<file path="src/rtl/hwpq_stim_gen.sv">
// hwpq_stim_gen: stimulus sequencer for the priority-queue test harness.
// Converts each LFSR word into one enqueue or dequeue request, holds it until
// the queue accepts it, advances the LFSR only on acceptance, and tracks queue
// occupancy so the queue is never overflowed or underflowed.
// Optional feature macro: HWPQ_STIM_DRAIN_EN (empty the queue at end of run).
module hwpq_stim_gen #(
    parameter int KEY_W   = 8,
    parameter int VAL_W   = 8,
    parameter int DEPTH   = 16,
    parameter int NUM_OPS = 256
) (
    input  logic                         clk,
    input  logic                         rst_n,
    input  logic                         start,
    input  logic [15:0]                  lfsr_q,
    output logic                         lfsr_enb,
    input  logic                         pq_rdy,
    output logic                         enq,
    output logic                         deq,
    output logic [KEY_W-1:0]             key,
    output logic [VAL_W-1:0]             val,
    output logic [$clog2(DEPTH+1)-1:0]   occ,
    output logic [$clog2(NUM_OPS+1)-1:0] ops_done,
    output logic                         busy,
    output logic                         done
);

    localparam int OCC_W = $clog2(DEPTH + 1);
    localparam int OPS_W = $clog2(NUM_OPS + 1);

`ifdef HWPQ_STIM_DRAIN_EN
    typedef enum logic [1:0] {IDLE, ISSUE, DRAIN, DONE} state_t;
`else
    typedef enum logic [1:0] {IDLE, ISSUE, DONE} state_t;
`endif

    state_t             state;
    state_t             state_next;
    logic [OCC_W-1:0]   occ_next;
    logic [OPS_W-1:0]   ops_next;
    logic               sel_enq;

    // Only the low KEY_W bits and bit 15 of the LFSR word are meaningful here.
    logic unused_lfsr;
    assign unused_lfsr = ^lfsr_q;

    // State, occupancy and run counter registers.
    always_ff @(posedge clk or negedge rst_n) begin
        if (!rst_n) begin
            state    <= IDLE;
            occ      <= '0;
            ops_done <= '0;
        end else begin
            state    <= state_next;
            occ      <= occ_next;
            ops_done <= ops_next;
        end
    end

    // Operation select, handshake and next-state logic.
    always_comb begin
        state_next = state;
        occ_next   = occ;
        ops_next   = ops_done;
        sel_enq    = 1'b0;
        enq        = 1'b0;
        deq        = 1'b0;
        key        = '0;
        val        = '0;
        lfsr_enb   = 1'b0;

        case (state)
            IDLE: begin
                if (start) begin
                    state_next = ISSUE;
                    ops_next   = '0;
                end
            end

            ISSUE: begin
                // Empty queue forces an enqueue, full queue forces a dequeue.
                if (occ == '0) begin
                    sel_enq = 1'b1;
                end else if (occ == OCC_W'(DEPTH)) begin
                    sel_enq = 1'b0;
                end else begin
                    sel_enq = lfsr_q[15];
                end
                enq = sel_enq;
                deq = !sel_enq;
                key = lfsr_q[KEY_W-1:0];
                val = VAL_W'(ops_done);

                if (pq_rdy) begin
                    lfsr_enb = 1'b1;
                    ops_next = ops_done + OPS_W'(1);
                    if (sel_enq) begin
                        occ_next = occ + OCC_W'(1);
                    end else begin
                        occ_next = occ - OCC_W'(1);
                    end
                    if (ops_done == OPS_W'(NUM_OPS - 1)) begin
`ifdef HWPQ_STIM_DRAIN_EN
                        if (occ_next == '0) begin
                            state_next = DONE;
                        end else begin
                            state_next = DRAIN;
                        end
`else
                        state_next = DONE;
`endif
                    end
                end
            end

`ifdef HWPQ_STIM_DRAIN_EN
            DRAIN: begin
                // Drain dequeues do not consume LFSR words or count as run ops.
                deq = 1'b1;
                if (pq_rdy) begin
                    occ_next = occ - OCC_W'(1);
                    if (occ == OCC_W'(1)) begin
                        state_next = DONE;
                    end
                end
            end
`endif

            DONE: begin
                if (start) begin
                    state_next = ISSUE;
                    ops_next   = '0;
                end
            end

            default: begin
                state_next = IDLE;
            end
        endcase
    end

`ifdef HWPQ_STIM_DRAIN_EN
    assign busy = (state == ISSUE) || (state == DRAIN);
`else
    assign busy = (state == ISSUE);
`endif
    assign done = (state == DONE);

endmodule
</file>
<file path="config.mk">
export PLATFORM = asap7
export DESIGN_NAME = hwpq_stim_gen
export DESIGN_NICKNAME = d
export VERILOG_FILES = /design/src/rtl/hwpq_stim_gen.sv
export SDC_FILE = /design/constraint.sdc
export NUM_CORES = 1
export LEC_CHECK = 0
export BUFFER_PORTS_ARGS = -buffer_cell BUFx2_ASAP7_75t_R
export CORE_ASPECT_RATIO = 0.6
export CORE_MARGIN = 1.5
export CORE_UTILIZATION = 45
export CORNER = TC
export DETAILED_ROUTE_END_ITERATION = 8
export HOLD_SLACK_MARGIN = 6.0
export PLACE_DENSITY = 0.8
export SYNTH_ARGS = -nofsm -noshare
export SYNTH_HDL_FRONTEND = slang
export SYNTH_SLANG_ARGS = --single-unit
</file>
<file path="constraint.sdc">
# times in ps, capacitances in fF
create_clock -name clk -period 610 [get_ports clk]
set_input_delay 61 -clock clk [delete_from_list [all_inputs] [get_ports clk]]
set_output_delay 61 -clock clk [all_outputs]
set_load 5 [all_outputs]
</file>
==> impl_metrics.env, run 1 <==
export IMPL_status="finished clean"
export IMPL_dpl_worst_slack_ps=291.8
export IMPL_max_freq_mhz=2673
export IMPL_utilization_pct=62.02
export IMPL_cp_start_kind="flip-flop"
export IMPL_cts_repair_resized=0
export IMPL_setup_tns_ps=0
export IMPL_synthTopCellsByArea="DFFASRHQNx1 37%, AND3x1 13%, OAI21x1 5.7%, INVx1 5.4%, AO21x1 4.3%"
export IMPL_synth_adder_area_share_pct=0
export IMPL_fin_crit_sh_pct=61.34
export IMPL_clock_sinks=16
export IMPL_clock_latency_ps=45
export IMPL_post_drt_wl_per_cell_um=1.854
export IMPL_synth_area_um2=16.27
export IMPL_die_area_um2=82.40
export IMPL_path_class="flip-flop to primary output"
export IMPL_power_leakage_nw=14.93
export IMPL_synth_ff_type="DFFASRHQNx1"
export IMPL_min_path_type="input port to async pin"
export IMPL_route_vias_total=1418
export IMPL_yosys_area_share_simple_pct=27.60
export IMPL_layout_drive_gt1_share_pct=38.50
export IMPL_cts_root_buffer_cell="BUFx2"
export IMPL_port_buffers=47
export IMPL_num_rows=16
export IMPL_drt_iter0_markers=28
export IMPL_syn_instance_count=129
export IMPL_start_util_pct=48.78
export IMPL_avgViaCountPerCell=6.475
export IMPL_die_x_um=10.76
export IMPL_fin_nets=208
export IMPL_io_pins=55
export IMPL_synth_compound_area_share_pct=18.01
export IMPL_worst_pin_slew_ps=133.9
export IMPL_cellPowerDensity_mw_per_mm2=11220
export IMPL_clk_pin_slew_ps=30
export IMPL_reg2reg_depth=6
export IMPL_critical_path_peak_fanout=18
export IMPL_finalHoldViolCount=0
export IMPL_worstPathArrival_ps=313
export IMPL_synth_xor_area_share_pct=3.943
export IMPL_synth_most_common_cell="AND3x1"
export IMPL_m3_wirelength_um=187
export IMPL_synth_top_area_cell="DFFASRHQNx1"
export IMPL_grt_first_pass_wirelength_um=629
export IMPL_wl_m4_um=44
export IMPL_finalSetupViolCount=0
export IMPL_grt_remaining_overflow=0
export IMPL_yosysTopAreaCellShare_pct=37.28
export IMPL_cap_viol_max_count=0
export IMPL_yosysWarnings=1
export IMPL_drv_slew=0
export IMPL_cp_required_ps=549
export IMPL_tritoncts="built"
export IMPL_synth_cell_types=26
export IMPL_crit_path_end_kind="primary output"
export IMPL_synth_avg_cell_area_um2=0.1261
export IMPL_place_congestion=0.5243
export IMPL_synth_common_cells="25 x AND3x1, 20 x INVx1, 16 x DFFASRHQNx1"
export IMPL_ant_nets=0
export IMPL_yosysSeqAreaShare_pct=37.28
export IMPL_grt_start_max_net_pins=19
export IMPL_grt_util_all_layers_pct=6.030
export IMPL_synth_async_sr_flop_share_pct=100.0
export IMPL_finClkSkew_ps=4.736
export IMPL_diodes=0
export IMPL_clk_path_buf_depth=2
export IMPL_synth_comb_area_leader="simple AND/OR/NAND/NOR gates"
export IMPL_finalWirelength_um=406
export IMPL_finalNonFillerCells=219
export IMPL_core_area_um2=33.36
export IMPL_synthToLayoutAreaGrowth_pct=27.15
export IMPL_peakVddDrop_v=0.002282
export IMPL_cts_htree_levels=1
export IMPL_grt_setup_unrepaired="false"
export IMPL_dp_hpwl_um=326.6
export IMPL_finalWorstSetupSlack_ps=235.8
export IMPL_cts_hold_buf=0
export IMPL_drc=0
export IMPL_grt_pass1_vias=1318
export IMPL_relSlewSlack_pct=58.17
export IMPL_min_period_ps=374.2
export IMPL_m2Wirelength_um=136
export IMPL_die_h_um=7.657
export IMPL_numPlacedInstances=215
export IMPL_drtPass1Iterations=2
export IMPL_yosys_register_bits=16
export IMPL_cts_setup_buffers=0
export IMPL_cts_buffers_inserted=3
## routing by layer
layer | track usage, % | vias up | share of wire [%]
M7 | 0 | - | 0
M1 | - | 536 | -
M2 | 12.76 | 726 | 33
M6 | 0 | 0 | 0
M5 | 2.488 | 0 | 9.1
M3 | 11.38 | 113 | 46
M4 | 2.999 | 43 | 11
## flip-flops by register name, indices dropped and copies added, names as in the netlist
register	count
ops_done	9
state	2
occ	5
## cell usage in the layout (no fill, tap or decap), drive strengths merged
master,synthesis,final
AND3,25,25
INV,23,23
OA211,3,3
DFFASRHQN,16,16
OR2,1,1
TIEHI,1,16
AO22,2,2
AND2,4,4
AOI21,1,1
OAI21,8,8
OR4,4,4
BUF,8,51
XNOR2,4,4
OA22,1,1
AND4,4,4
OA21,4,4
OR3,8,8
NOR2,1,1
AO21,8,8
NAND2,3,3
## stage by stage
step | hold slack, ps | area [um^2] | total power [W]
2_1_floorplan | 39.84 | 16.93 | 0.0001833
3_3_place_gp | 60.11 | 20.30 | 0.0002107
3_5_place_dp | 59.91 | 20.30 | 0.0002127
4_1_cts | 18.57 | 20.69 | 0.0002328
5_1_grt | 16.78 | 20.69 | 0.0002402
6_report | 17.92 | 20.69 | 0.0002321
## final timing paths
| path | startpoint | end | slack, ps |
|---|---|---|---|
| min in group clk | start | state[1]$_DFFE_PN0P_ | 39 |
| max in group asynchronous | rst_n | occ[2]$_DFFE_PN0P_ | 570 |
| setup reg to reg | state[1]$_DFFE_PN0P_ | occ[2]$_DFFE_PN0P_ | 285 |
| setup / recovery | state[1]$_DFFE_PN0P_ | lfsr_enb | 236 |
| hold / removal | rst_n | ops_done[4]$_DFFE_PN0P_ | 18 |
| hold reg to reg | ops_done[6]$_DFFE_PN0P_ | ops_done[6]$_DFFE_PN0P_ | 59 |
## worst max-delay path, cell delays in order (launching register included)
cell         delay (ps)
DFFASRHQNx1         118
INVx3                16
OR3x1                65
INVx5                28
BUFx2                34
## area by class of cell
cell class	instances	area, um^2
multi-input cells	81	8.063
clock buffers	4	0.3937
repair buffers	47	3.426
well taps	32	0.9331
inverters	23	1.108
tie cells	16	0.6998
flip-flops and latches	16	6.065
fillers	196	12.67
## kinds of logic after synthesis
logic type,after synthesis
buffers and inverters,31
flip-flops,16
other,1
AND/OR/NAND/NOR,50
XOR/XNOR,4
AO/OA/AOI/OAI,27
## where the power goes
| group | leakage (nW) | internal (W) | switching, W |
|---|---|---|---|
| clock | 0.443 | 0.0000105 | 0.0000101 |
| sequential | 2.77 | 0.0000471 | 0.0000204 |
| combinational | 11.7 | 0.0000597 | 0.0000842 |
| total | 14.9 | 0.000117 | 0.000115 |
Note: power is estimated with default switching activity, not from simulation.
==> inputs of run 2 (changes only) <==
--- a/config.mk
+++ b/config.mk
@@ -5,6 +5,7 @@
 export SDC_FILE = /design/constraint.sdc
 export NUM_CORES = 1
 export LEC_CHECK = 0
+export ABC_AREA = 1
 export BUFFER_PORTS_ARGS = -buffer_cell BUFx2_ASAP7_75t_R
 export CORE_ASPECT_RATIO = 0.6
 export CORE_MARGIN = 1.5
@@ -12,7 +13,7 @@
 export CORNER = TC
 export DETAILED_ROUTE_END_ITERATION = 8
 export HOLD_SLACK_MARGIN = 6.0
-export PLACE_DENSITY = 0.8
+export PLACE_DENSITY = 0.82
 export SYNTH_ARGS = -nofsm -noshare
 export SYNTH_HDL_FRONTEND = slang
 export SYNTH_SLANG_ARGS = --single-unit
==> constraint.sdc (replaced) <==
# times in ps, capacitances in fF
create_clock -name clk -period 305 [get_ports clk]
set_input_delay 30.5 -clock clk [delete_from_list [all_inputs] [get_ports clk]]
set_output_delay 30.5 -clock clk [all_outputs]
set_load 5 [all_outputs]
==> impl_metrics.env, run 2 <==
export IMPL_max_freq_mhz=3386
export IMPL_synth_ff_type="DFFASRHQNx1"
export IMPL_diodes=0
export IMPL_route_vias_total=1481
export IMPL_ant_nets=0
export IMPL_drtPass1Iterations=2
export IMPL_yosysTopAreaCellShare_pct=34.01
export IMPL_grt_util_all_layers_pct=5.804
export IMPL_routed_top_layer="M5"
export IMPL_mostFrequentLayoutCells="53 x BUFx2, 19 x INVx1, 19 x AND3x1"
export IMPL_cp_required_ps=275
export IMPL_die_h_um=7.876
export IMPL_reg2reg_to="occ[4]$_DFFE_PN0P_"
export IMPL_critical_path_peak_fanout=7
export IMPL_drc=0
export IMPL_synth_async_sr_flop_share_pct=100.0
export IMPL_finClkSkew_ps=3.580
export IMPL_num_rows=17
export IMPL_largest_register_ffs=9
export IMPL_synth_cell_types=31
export IMPL_grt_remaining_overflow=0
export IMPL_die_area_um2=87.63
export IMPL_drv_slew=0
export IMPL_fin_total_pwr_w=0.0004445
export IMPL_holdWs_ps=13.69
export IMPL_min_period_ps=295.3
export IMPL_cp_start_kind="flip-flop"
export IMPL_status="finished clean"
export IMPL_min_path_type="input port to flip-flop"
export IMPL_yosysSeqAreaShare_pct=34.01
export IMPL_syn_instance_count=139
export IMPL_wl_m4_um=51
export IMPL_grt_setup_unrepaired="false"
export IMPL_place_congestion=0.5026
export IMPL_clk_pin_slew_ps=29
export IMPL_path_class="flip-flop to primary output"
export IMPL_crit_path_end_kind="primary output"
export IMPL_startpoint="occ[3]$_DFFE_PN0P_"
export IMPL_tritoncts="built"
export IMPL_synth_common_cells="19 x AND3x1, 19 x INVx1, 16 x DFFASRHQNx1"
export IMPL_rrSetupSlack_ps=27
export IMPL_avgViaCountPerCell=6.171
export IMPL_yosysWarnings=1
export IMPL_finalHoldViolCount=0
export IMPL_synthTopCellsByArea="DFFASRHQNx1 34%, AND3x1 9.3%, OAI21x1 6.5%, NAND2x1 5.9%, NOR2x1 5.4%"
export IMPL_crit_end="enq"
export IMPL_io_pins=55
export IMPL_clock_sinks=16
export IMPL_start_util_pct=47.96
export IMPL_core_area_um2=37.18
export IMPL_drt_iter0_markers=11
export IMPL_top_register="ops_done"
export IMPL_cts_repair_resized=0
export IMPL_yosys_register_bits=16
export IMPL_finalWirelength_um=404
export IMPL_power_leakage_nw=16.92
export IMPL_grt_pass1_vias=1287
export IMPL_synth_top_area_cell="DFFASRHQNx1"
export IMPL_cts_root_buffer_cell="BUFx2"
export IMPL_clk_path_buf_depth=2
export IMPL_cellPowerDensity_mw_per_mm2=19190
export IMPL_synthToLayoutAreaGrowth_pct=29.93
export IMPL_peakVddDrop_v=0.004892
export IMPL_clock_latency_ps=44
export IMPL_fin_crit_sh_pct=96.83
export IMPL_cap_viol_max_count=0
export IMPL_worstPathArrival_ps=265
export IMPL_m3_wirelength_um=156
export IMPL_fin_nets=227
export IMPL_port_buffers=47
export IMPL_setup_tns_ps=0
export IMPL_m2Wirelength_um=176
export IMPL_relSlewSlack_pct=78.11
export IMPL_reg2reg_depth=8
export IMPL_layout_drive_gt1_share_pct=40.78
export IMPL_r2r_start="occ[0]$_DFFE_PN0P_"
export IMPL_dp_hpwl_um=331.2
export IMPL_post_drt_wl_per_cell_um=1.683
export IMPL_grt_start_max_net_pins=19
export IMPL_synth_avg_cell_area_um2=0.1283
export IMPL_worst_pin_slew_ps=70.06
export IMPL_grt_first_pass_wirelength_um=645
export IMPL_synth_area_um2=17.83
export IMPL_finalSetupViolCount=0
export IMPL_die_x_um=11.13
export IMPL_final_common_cell="BUFx2"
export IMPL_cts_buffers_inserted=3
export IMPL_reg_top3="ops_done (9), occ (5), state (2)"
export IMPL_cts_htree_levels=1
export IMPL_cts_setup_buffers=0
-- run 2: cell families after synthesis --
logic type / synth area share [%]
xor gates and xnor gates: 4.661
other: 0.2453
AOI/OAI and AO/OA: 17.42
buffers and inverters: 10.71
DFF: 34.01
adders and majority gates: 0.7359
and+or+nand+nor: 32.22
-- run 2: worst min path at each step --
| stage | startpoint | cells after the start | slack [ps] | endpoint |
|---|---|---|---|---|
| global placement | rst_n | 1 | 41 | ops_done[0]$_DFFE_PN0P_ |
| CTS | start | 3 | 7 | state[1]$_DFFE_PN0P_ |
| detailed placement | rst_n | 1 | 42 | occ[1]$_DFFE_PN0P_ |
| floorplan | rst_n | 0 | 9 | occ[0]$_DFFE_PN0P_ |
| global route | pq_rdy | 3 | 14 | occ[4]$_DFFE_PN0P_ |
| finish | pq_rdy | 3 | 14 | occ[4]$_DFFE_PN0P_ |
-- run 2: layout make-up --
type	instances	area, um^2
Multi-Input combinational cell	92	9.812
Tie cell	16	0.6998
Inverter	24	1.210
Tap cell	34	0.9914
Timing Repair Buffer	54	3.995
Fill cell	222	14.01
Sequential cell	16	6.065
Clock buffer	4	0.3937
-- run 2: what timing repair did --
action                                  4_1_cts  5_1_grt
hold buffers                                  2        1
hold endpoints to repair                     16        1
endpoints found under the setup margin        0        0
-- run 2: metal layers --
layer,vias to the layer above,track usage [%]
M4,21,2.852
M7,-,0
M2,791,14.33
M1,561,-
M3,108,9.800
M6,0,0
M5,0,1.401
-- run 2: per-stage QoR --
step / setup slack [ps] / instance area (um^2) / utilization [%] / std cells
global route: 0.6804 / 23.17 / 62.31 / 240
floorplan: 30.80 / 18.49 / - / 154
global placement: 31.70 / 22.56 / 60.67 / 233
detailed placement: 29.26 / 22.56 / 60.67 / 233
CTS: 8.996 / 23.09 / 62.12 / 239
finish: 9.659 / 23.17 / 62.31 / 240
-- run 2: worst max-delay path, stage by stage (launching register included) --
cell and delay, ps:
DFFASRHQNx1 78, AND2x2 38, NAND2x1 18, OAI21x1 27, AND2x2 31, BUFx2 27
-- run 2: power by group --
part            total, W  switching, W  internal [W]
Sequential      0.000110     0.0000250     0.0000845
Clock          0.0000408     0.0000198     0.0000211
Combinational   0.000294      0.000178      0.000116
